===== src/rtl/iterative_right_shift_unit.sv =====
// Multi-cycle right shifter: one bit position per clock, valid/ready on both sides.
// Supports logical, arithmetic, rotate and rotate-through-carry shifts.
module iterative_right_shift_unit #(
  parameter int unsigned WORD_WIDTH = 8
) (
  input  logic                  clk_i,
  input  logic                  rst_i,
  input  logic                  valid_i,
  output logic                  ready_o,
  input  logic [1:0]            op_i,
  input  logic                  cf_i,
  input  logic [WORD_WIDTH-1:0] a_i,
  input  logic [WORD_WIDTH-1:0] b_i,
  output logic                  valid_o,
  input  logic                  ready_i,
  output logic [WORD_WIDTH-1:0] r_o,
  output logic                  cf_o
);

  localparam int unsigned CNT_W = $clog2(WORD_WIDTH);

  typedef enum logic [1:0] {
    IDLE  = 2'b00,
    SHIFT = 2'b01,
    DONE  = 2'b10
  } state_t;

  typedef enum logic [1:0] {
    OP_LSR = 2'b00,
    OP_ASR = 2'b01,
    OP_ROR = 2'b10,
    OP_RRC = 2'b11
  } op_t;

  state_t                state_q, state_d;
  op_t                   op_q, op_d;
  logic [WORD_WIDTH-1:0] data_q, data_d;
  logic                  carry_q, carry_d;
  logic [CNT_W-1:0]      cnt_q, cnt_d;
  logic                  fill;
  logic                  unused_b_hi;

  // Only the low log2(WORD_WIDTH) bits of the amount matter.
  assign unused_b_hi = ^b_i[WORD_WIDTH-1:CNT_W];

  // Bit entering at the MSB for the current step.
  always_comb begin
    fill = 1'b0;
    case (op_q)
      OP_LSR: fill = 1'b0;
      OP_ASR: fill = data_q[WORD_WIDTH-1];
      OP_ROR: fill = data_q[0];
      OP_RRC: fill = carry_q;
      default: fill = 1'b0;
    endcase
  end

  // Next-state and datapath update.
  always_comb begin
    state_d = state_q;
    op_d    = op_q;
    data_d  = data_q;
    carry_d = carry_q;
    cnt_d   = cnt_q;
    case (state_q)
      IDLE: begin
        if (valid_i) begin
          data_d  = a_i;
          carry_d = cf_i;
          op_d    = op_t'(op_i);
          cnt_d   = b_i[CNT_W-1:0];
          state_d = (b_i[CNT_W-1:0] == CNT_W'(0)) ? DONE : SHIFT;
        end
      end
      SHIFT: begin
        carry_d = data_q[0];
        data_d  = {fill, data_q[WORD_WIDTH-1:1]};
        cnt_d   = cnt_q - CNT_W'(1);
        if (cnt_q == CNT_W'(1)) begin
          state_d = DONE;
        end
      end
      DONE: begin
        if (ready_i) begin
          state_d = IDLE;
        end
      end
      default: state_d = IDLE;
    endcase
  end

  // State, datapath and handshake registers; handshake flags track the next state.
  always_ff @(posedge clk_i or posedge rst_i) begin
    if (rst_i) begin
      state_q <= IDLE;
      op_q    <= OP_LSR;
      data_q  <= '0;
      carry_q <= 1'b0;
      cnt_q   <= '0;
      ready_o <= 1'b1;
      valid_o <= 1'b0;
    end else begin
      state_q <= state_d;
      op_q    <= op_d;
      data_q  <= data_d;
      carry_q <= carry_d;
      cnt_q   <= cnt_d;
      ready_o <= (state_d == IDLE);
      valid_o <= (state_d == DONE);
    end
  end

  assign r_o  = data_q;
  assign cf_o = carry_q;

endmodule


===== config.mk =====
export PLATFORM = asap7
export DESIGN_NAME = iterative_right_shift_unit
export DESIGN_NICKNAME = d
export VERILOG_FILES = /design/src/rtl/iterative_right_shift_unit.sv
export SDC_FILE = /design/constraint.sdc
export NUM_CORES = 1
export LEC_CHECK = 0
export ABC_AREA = 1
export BUFFER_PORTS_ARGS = -buffer_cell BUFx4_ASAP7_75t_R
export CAP_MARGIN = 20
export CORE_UTILIZATION = 52
export CORNER = TC
export CTS_CLUSTER_SIZE = 16
export DETAILED_ROUTE_END_ITERATION = 10
export GPL_ROUTABILITY_DRIVEN = 0
export HOLD_SLACK_MARGIN = 6.0
export PLACE_DENSITY = 0.89
export SYNTH_ARGS = -nofsm -noshare
export SYNTH_HDL_FRONTEND = slang
export SYNTH_SLANG_ARGS = --single-unit
export TNS_END_PERCENT = 100

===== constraint.sdc =====
# times in ps, capacitances in fF
create_clock -name clk_i -period 240 [get_ports clk_i]
set_input_delay 24 -clock clk_i [delete_from_list [all_inputs] [get_ports clk_i]]
set_output_delay 24 -clock clk_i [all_outputs]
set_load 2 [all_outputs]

==> results of run 1 <==
metrics by stage:
stage	setup WS [ps]	std cells	utilization	hold slack [ps]
final	12.40	204	0.7735	14.76
after CTS	13.41	202	0.7682	6.263
after detailed placement	16.84	187	0.7236	54.15
after global routing	1.162	204	0.7735	13.68
after global placement	19.97	187	0.7236	54.07
after floorplan	27.60	119	-	27.17
area by class of cell:
type                    count  share of cell area
clock buffers               4             0.01993
inverters                  19             0.04467
flip-flops and latches     17              0.3038
multi-input cells          63              0.3443
repair buffers             46              0.2000
well taps                  38             0.05223
tie cells                  17             0.03505
flip-flops by register name (all words and copies together) (netlist names):
register  flops
ready_o       1
op_q          2
r_o           8
state_q       2
cf_o          1
cnt_q         3
path summary, 6_finish.rpt:
| check | slack (ps) | to | depth (start not counted) | startpoint |
|---|---|---|---|---|
| worst max-delay path | 12 | ready_o | 6 | state_q[1] |
| worst min-delay path | 15 | r_o[1] | 3 | rst_i |
| worst max register to register | 12 | ready_o | 6 | state_q[1] |
| worst min register to register | 55 | r_o[0] | 1 | r_o[0] |
| max in group asynchronous | 156 | state_q[1] | 4 | rst_i |
| min in group clk_i | 15 | r_o[0] | 4 | a_i[0] |
per-layer routing:
| layer | global-route usage | up-vias |
|---|---|---|
| M4 | 0.03272 | 19 |
| M6 | 0 | 0 |
| M1 | - | 440 |
| M3 | 0.1600 | 78 |
| M2 | 0.1424 | 588 |
| M7 | 0 | - |
| M5 | 0.02773 | 0 |
worst max-delay path: cells and delay by family (launching register included):
family	cells	cell delay [ps]
buffers and inverters	1	32
and+or+nand+nor	4	95
AOI/OAI and AO/OA	1	25
DFF	1	60
power by group:
group / internal (mW) / total [mW] / switching (mW)
Combinational: 0.165 / 0.389 / 0.224
Sequential: 0.148 / 0.185 / 0.0369
Clock: 0.0303 / 0.0574 / 0.0271
cells by family (layout without fill, tap and decap cells):
group | Yosys count | after routing | synth area share
AOI/OAI and AO/OA | 29 | 29 | 0.2382
xor gates and xnor gates | 1 | 1 | 0.01061
buffers and inverters | 22 | 69 | 0.08775
DFF | 17 | 17 | 0.4262
other | 1 | 17 | 0.002893
and+or+nand+nor | 33 | 33 | 0.2343
cell usage in the layout, fill, tap and decap left out, types with 4 or more instances in the layout:
master,synthesis,final
DFFASRHQNx1,17,17
BUFx3,1,5
NOR2x1,6,6
AO21x1,4,4
OAI21x1,13,13
BUFx4,0,28
BUFx2,0,16
INVx1,16,16
NAND2x1,13,13
TIEHIx1,1,17
AOI22x1,8,8
synthesized netlist by cell type:
library cell,n
NAND3x1,3
OAI21x1,13
TIEHIx1,1
DFFASRHQNx1,17
OA21x2,1
BUFx6f,2
INVx5,1
OR2x2,2
AND2x2,1
NAND2x2,2
NOR3x1,2
AO21x1,4
AOI21x1,1
XOR2x2,1
AOI221x1,1
INVx1,16
INVx4,1
NOR2x2,3
NAND2x1,13
AOI22x1,8
NOR2x1,6
BUFx3,1
INVx2,1
OAI22x1,1
AND3x1,1
==> results.json, run 1 <==
{
  "multi_input_area_um2": 7.305,
  "cts_buffers": 3,
  "tightest_slew_ps": 87.69,
  "worstSetupPathType": "reg -> reg",
  "die_area_um2": 54.64,
  "synth_seq_cells": 17,
  "die_w_um": 7.392,
  "crit_required_ps": 271,
  "synth_cell_types": 25,
  "fillerInstances": 124,
  "viasPerCell": 5.515,
  "power.density_nw_per_um2": 29740,
  "m3_length_um": 157,
  "cts.root.buffer_cell": "BUFx2",
  "path_cells": "BUFx3 -> NAND2x2 -> NOR2x2 -> AOI21x1 -> NAND2x2 -> NOR2x2",
  "hold_buffers": 11,
  "dp_hpwl_um": 229.8,
  "synth_cells": 103,
  "max_stage_delay_ps": 60,
  "syn-cell-area_um2": 15.12,
  "fp.dieH_um": 7.392,
  "clkTransAtPathRegs_ps": 33,
  "ys_warn_count": 1,
  "detail-route-antenna-nets": 0,
  "post-synth-top-area-fraction": 0.4262,
  "skew_ps": 4.869,
  "relSlewSlack": 0.7260,
  "min_period_ps": 227.6,
  "syn_avg_cell_area_um2": 0.1468,
  "n_antenna_cell": 0,
  "ff_latch_area_um2": 6.444,
  "std_cell_rows": 19,
  "drt_first_pass_iters": 2,
  "vdd_ir_drop_max_uv": 18980,
  "grt_max_degree": 12,
  "grt_pass1_vias": 1162,
  "drt_wl_total_um": 302,
  "dr.first_iter.drc_count": 4,
  "clock_path_buffers": 2,
  "max_freq_mhz": 4394,
  "wire_per_inst_um": 1.480,
  "power_mw": 0.6309,
  "hp-class": "in -> async",
  "maxCapViolCount": 0,
  "design_area_um2": 21.21,
  "worstPathArrival_ps": 258,
  "cpMaxStageDelayCell": "DFFASRHQNx1",
  "clkSinkCount": 17,
  "core_um2": 27.43,
  "wl_m2_um": 98,
  "overflow": 0,
  "synth_seq_area_share": 0.4262,
  "htree_num_levels": 1,
  "status": "finished, final reports clean",
  "finalSetupTns_ps": 0,
  "hold_viol": 0,
  "cts_tree": "done",
  "setup_viol": 0,
  "num-nets-final": 190,
  "yosysTopAreaCell": "DFFASRHQNx1",
  "slew_violations": 0,
  "syn_to_final_growth_pct": 40.31,
  "grt_usage": 0.07420,
  "rsz0062_at_grt": "false",
  "post_dp_cell_area_um2": 19.84,
  "io_buffers": 28,
  "drcViolationCount": 0,
  "ioPinCount": 34,
  "cp_max_fo": 10,
  "cts_setup_buffers": 0,
  "initial_utilization": 0.5513,
  "vias": 1125,
  "critPathCaptureType": "flop",
  "synth_area_leaders": "DFFASRHQNx1 (43%), OAI21x1 (10%), AOI22x1 (7.7%), NAND2x1 (7.5%), INVx1 (4.6%)",
  "dr_wl_m4_um": 31,
  "grt_pass1_wl_um": 499,
  "period_share": 0.9483,
  "post_cts_resized": 0,
  "routed.top_layer": "M5",
  "power.leakage_nw": 14.12,
  "clk_latency_ps": 46,
  "layout-drive-gt1-share": 0.3795,
  "critPathLaunchType": "flop"
}
Power figures use the tool's default switching activity.
==> run 2, diff against run 1 <==
--- a/config.mk
+++ b/config.mk
@@ -14,7 +14,7 @@
 export DETAILED_ROUTE_END_ITERATION = 10
 export GPL_ROUTABILITY_DRIVEN = 0
 export HOLD_SLACK_MARGIN = 6.0
-export PLACE_DENSITY = 0.89
+export PLACE_DENSITY = 0.81
 export SYNTH_ARGS = -nofsm -noshare
 export SYNTH_HDL_FRONTEND = slang
 export SYNTH_SLANG_ARGS = --single-unit
==> run 2 against run 1 <==
  * Worst setup slack improved by 5.6 ps
  * First-iteration DRC count increased to 3.3 times the previous value
  * Cell count unchanged
  * Largest power group unchanged
  * Highest routed layer unchanged
==> results.json, run 2 (same netlist as run 1, synthesis figures left out) <==
{
  "std_cell_rows": 19,
  "cts_setup_buffers": 0,
  "initial_utilization": 0.5513,
  "clk_latency_ps": 44,
  "relSlewSlack": 0.7005,
  "design_area_um2": 21.10,
  "layout-drive-gt1-share": 0.3795,
  "dp_hpwl_um": 243.9,
  "htree_num_levels": 1,
  "power.density_nw_per_um2": 29270,
  "ioPinCount": 34,
  "critPathLaunchType": "flop",
  "grt_pass1_wl_um": 503,
  "hold_slack_ps": 9.182,
  "hold_viol": 0,
  "clkTransAtPathRegs_ps": 30,
  "grt_pass1_vias": 1193,
  "rsz0062_at_grt": "false",
  "finalSetupTns_ps": 0,
  "core_um2": 27.43,
  "viasPerCell": 5.426,
  "cts.root.buffer_cell": "BUFx2",
  "max_freq_mhz": 4505,
  "clkSinkCount": 17,
  "detail-route-antenna-nets": 0,
  "die_w_um": 7.392,
  "drt_wl_total_um": 301,
  "cp_max_fo": 11,
  "post_cts_resized": 0,
  "pre_cts_slack_ps": 18.99,
  "slew_violations": 0,
  "m3_usage": 0.1740,
  "status": "finished, final reports clean",
  "busiest_layer": "M3",
  "power.leakage_nw": 13.92,
  "clock_path_buffers": 2,
  "min_period_ps": 222.0,
  "setup_viol": 0,
  "overflow": 0,
  "fillerInstances": 144,
  "syn_to_final_growth_pct": 39.54,
  "skew_ps": 3.387,
  "wire_per_inst_um": 1.475,
  "drcViolationCount": 0,
  "largest_reg_flops": 8,
  "setup_ws_ps": 18.03,
  "worstSetupPathType": "reg -> reg",
  "hp-class": "in -> reg",
  "grt_max_degree": 12,
  "post_dp_cell_area_um2": 19.93,
  "fp.dieH_um": 7.392,
  "tightest_slew_ps": 95.85,
  "n_antenna_cell": 0,
  "final_cell_mix": "BUFx4 (28), DFFASRHQNx1 (17), TIEHIx1 (17)",
  "cts_buffers": 3,
  "die_area_um2": 54.64,
  "worstPathArrival_ps": 249,
  "m4_usage": 0.02634,
  "maxCapViolCount": 0,
  "cts_tree": "done",
  "grtUsagem2": 0.1362,
  "grt_usage": 0.07508,
  "vdd_ir_drop_max_uv": 15850,
  "crit_required_ps": 267,
  "io_buffers": 28,
  "drt_first_pass_iters": 2,
  "dr.first_iter.drc_count": 13,
  "period_share": 0.9249,
  "critPathCaptureType": "flop",
  "final_common_cell": "BUFx4",
  "vias": 1107,
  "num-nets-final": 190
}
run 2: cell types whose count changed in the layout (fill, tap and decap cells not counted):
cell    delta
BUFx3      +1
BUFx10     -1
run 2: worst paths after layout:
check,endpoint,depth (start not counted),slack (ps),from
max in group asynchronous,r_o[4],4,154,rst_i
worst min register to register,r_o[6],1,55,r_o[6]
worst min-delay path,cnt_q[0],3,9,b_i[0]
worst max register to register,r_o[7],6,18,state_q[0]
min in group asynchronous,r_o[0],3,19,rst_i
worst max-delay path,r_o[7],6,18,state_q[0]
run 2: stage by stage:
stage,std cells,total power [mW],utilization
global placement,188,0.5676,0.7267
floorplan,119,0.4884,-
global route,204,0.6409,0.7693
CTS,203,0.6203,0.7666
finish,204,0.6175,0.7693
detailed placement,188,0.5752,0.7267
run 2: routing by layer:
layer	routed length, um	up-vias
M1	-	440
M6	0	0
M7	0	-
M5	13	0
M2	94	595
M4	27	16
M3	166	56
run 2: critical path, stage by stage (launching register included):
cell         delay, ps
DFFASRHQNx1         88
INVx5               23
NAND2x1             11
BUFx3               33
OAI21x1             20
NOR2x1              15
OAI21x1             14
run 2: repair_timing:
| item | CTS | global route |
|---|---|---|
| hold buffers | 11 | 1 |
| setup endpoints to repair | 0 | 0 |
| endpoints found under the hold margin | 19 | 1 |
run 2: layout make-up:
cell class,count,area (um2),share of cell area
clock buffer,4,0.2916,0.01382
inverter,19,0.9477,0.04492
multi-input combinational,63,7.305,0.3462
sequential,17,6.444,0.3055
tap,38,1.108,0.05252
tie,17,0.7436,0.03525
timing repair buffer,46,4.257,0.2018
run 2: power by group:
| group | total [mW] | leakage, nW | internal (mW) | switching (mW) |
|---|---|---|---|---|
| logic | 0.390 | 10.7 | 0.166 | 0.224 |
| clock network | 0.0429 | 0.273 | 0.0170 | 0.0258 |
| registers | 0.184 | 2.94 | 0.148 | 0.0363 |
| total | 0.617 | 13.9 | 0.331 | 0.286 |
==> run 3, diff against run 2 <==
--- a/config.mk
+++ b/config.mk
@@ -6,15 +6,15 @@
 export NUM_CORES = 1
 export LEC_CHECK = 0
 export ABC_AREA = 1
-export BUFFER_PORTS_ARGS = -buffer_cell BUFx4_ASAP7_75t_R
 export CAP_MARGIN = 20
-export CORE_UTILIZATION = 52
+export CORE_UTILIZATION = 55
 export CORNER = TC
 export CTS_CLUSTER_SIZE = 16
 export DETAILED_ROUTE_END_ITERATION = 10
+export DONT_BUFFER_PORTS = 1
 export GPL_ROUTABILITY_DRIVEN = 0
 export HOLD_SLACK_MARGIN = 6.0
-export PLACE_DENSITY = 0.81
+export PLACE_DENSITY = 0.74
 export SYNTH_ARGS = -nofsm -noshare
 export SYNTH_HDL_FRONTEND = slang
 export SYNTH_SLANG_ARGS = --single-unit
==> run 3 against run 2 <==
  * Sequential power barely moved
  * Power rose by 5.5%
  * Die area fell by 4.0%
  * Worst hold slack improved by 0.97 ps
  * Critical path type unchanged
  * Largest power group unchanged
==> results.json, run 3 (same netlist as run 1, synthesis figures left out) <==
{
  "dp_hpwl_um": 205.4,
  "layout-drive-gt1-share": 0.3795,
  "largest_reg_flops": 8,
  "htree_num_levels": 1,
  "cpMaxStageDelayCell": "DFFASRHQNx1",
  "critPathCaptureType": "flop",
  "vdd_ir_drop_max_uv": 14970,
  "post_dp_cell_area_um2": 17.22,
  "detail-route-antenna-nets": 0,
  "overflow": 0,
  "clkTransAtPathRegs_ps": 30,
  "hold_slack_ps": 10.16,
  "cts_buffers": 3,
  "final_cell_mix": "BUFx2 (39), DFFASRHQNx1 (17), TIEHIx1 (17)",
  "dr_wl_m4_um": 30,
  "pre_cts_slack_ps": 21.15,
  "io_buffers": 0,
  "max_stage_delay_ps": 59,
  "grt_max_degree": 18,
  "reg2reg_from": "state_q[1]",
  "status": "finished, final reports clean",
  "crit_required_ps": 270,
  "die_w_um": 7.243,
  "ioPinCount": 34,
  "rr_worst_depth": 7,
  "min_from": "ready_i",
  "setup_ws_ps": 11.91,
  "skew_ps": 3.747,
  "rr_endpoint": "r_o[7]",
  "die_area_um2": 52.46,
  "core_um2": 26.59,
  "clock_path_buffers": 2,
  "period_share": 0.9504,
  "cts_tree": "done",
  "finalSetupTns_ps": 0,
  "m3_length_um": 150,
  "crit_family": "buffers and inverters",
  "grt_usage": 0.07623,
  "rsz0062_at_grt": "false",
  "wl_m2_um": 96,
  "cp_num_buf_inv": 3,
  "min_period_ps": 228.1,
  "fp.dieH_um": 7.243,
  "drt_wl_total_um": 297,
  "critPathLaunchType": "flop",
  "initial_utilization": 0.5685,
  "design_area_um2": 20.41,
  "wire_per_inst_um": 1.456,
  "drcViolationCount": 0,
  "tightest_slew_ps": 58.28,
  "n_antenna_cell": 0,
  "maxCapViolCount": 0,
  "std_cell_rows": 19,
  "power.leakage_nw": 12.76,
  "grt_pass1_vias": 1138,
  "cts.root.buffer_cell": "BUFx2",
  "hold_viol": 0,
  "clk_latency_ps": 45,
  "hold_path_end": "state_q[1]",
  "power.density_nw_per_um2": 31930,
  "grt_pass1_wl_um": 492,
  "worstSetupPathType": "reg -> reg",
  "path_cells": "BUFx3 -> INVx2 -> NOR2x2 -> NAND2x1 -> AND2x2 -> OAI21x1 -> BUFx2",
  "drt_first_pass_iters": 2,
  "max_freq_mhz": 4384,
  "syn_to_final_growth_pct": 35.01,
  "setup_viol": 0,
  "num-nets-final": 190,
  "hold_depth": 4,
  "vias": 1111,
  "viasPerCell": 5.446,
  "rrSetupSlack_ps": 12,
  "dr.first_iter.drc_count": 36,
  "cp_max_fo": 7,
  "clkSinkCount": 17,
  "relSlewSlack": 0.8179,
  "final_common_cell": "BUFx2",
  "slew_violations": 0,
  "hp-class": "in -> reg",
  "worstPathArrival_ps": 259
}
run 3: cell count changes in the layout (fill, tap and decap cells not counted):
cell,change
BUFx2,+23
BUFx3,+4
BUFx6f,+1
BUFx4,-28
run 3: metrics by stage:
step           instances    util  total power [mW]
2_1_floorplan        119       -            0.4884
3_3_place_gp         161  0.6475            0.5230
3_5_place_dp         161  0.6475            0.5278
4_1_cts              199  0.7516            0.6318
5_1_grt              204  0.7675            0.6758
6_report             204  0.7675            0.6517
run 3: what timing repair did:
item                                   CTS  global route
setup buffers                            0             4
setup endpoints to repair                0             3
endpoints found under the hold margin   34             1
gates resized for setup                  0             0
hold buffers                            34             1
run 3: metal layers:
metal / global-route usage / part of all wire / vias up
M3: 0.1601 / 0.51 / 68
M1: - / - / 440
M5: 0.03488 / 0.067 / 0
M6: 0 / 0 / 0
M7: 0 / 0 / -
M4: 0.02924 / 0.10 / 21
M2: 0.1494 / 0.32 / 582
run 3: worst max path at each step:
| stage | to | cells after the start | from |
|---|---|---|---|
| floorplan | cnt_q[2] | 6 | state_q[0] |
| global placement | r_o[2] | 6 | state_q[1] |
| detailed placement | r_o[2] | 6 | state_q[1] |
| CTS | cnt_q[0] | 6 | state_q[0] |
| global route | r_o[7] | 7 | state_q[1] |
| finish | r_o[7] | 7 | state_q[1] |
run 3: area by class of cell:
| class | instances | area [um2] |
|---|---|---|
| tie cells | 17 | 0.7436 |
| fillers | 145 | 6.182 |
| inverters | 19 | 0.9477 |
| repair buffers | 46 | 3.572 |
| clock buffers | 4 | 0.2916 |
| multi-input cells | 63 | 7.305 |
| flip-flops and latches | 17 | 6.444 |
| well taps | 38 | 1.108 |
run 3: worst register-to-register path: cells and delay by family (launching register included):
kind	cells	stage delay, ps
compound gates	1	11
flops	1	59
buf+inv	3	73
simple gates	3	71
run 3: power by group:
| part | switching [mW] | internal [mW] |
|---|---|---|
| Sequential | 0.0351 | 0.148 |
| Combinational | 0.236 | 0.189 |
| Clock | 0.0271 | 0.0170 |
| Total | 0.298 | 0.354 |
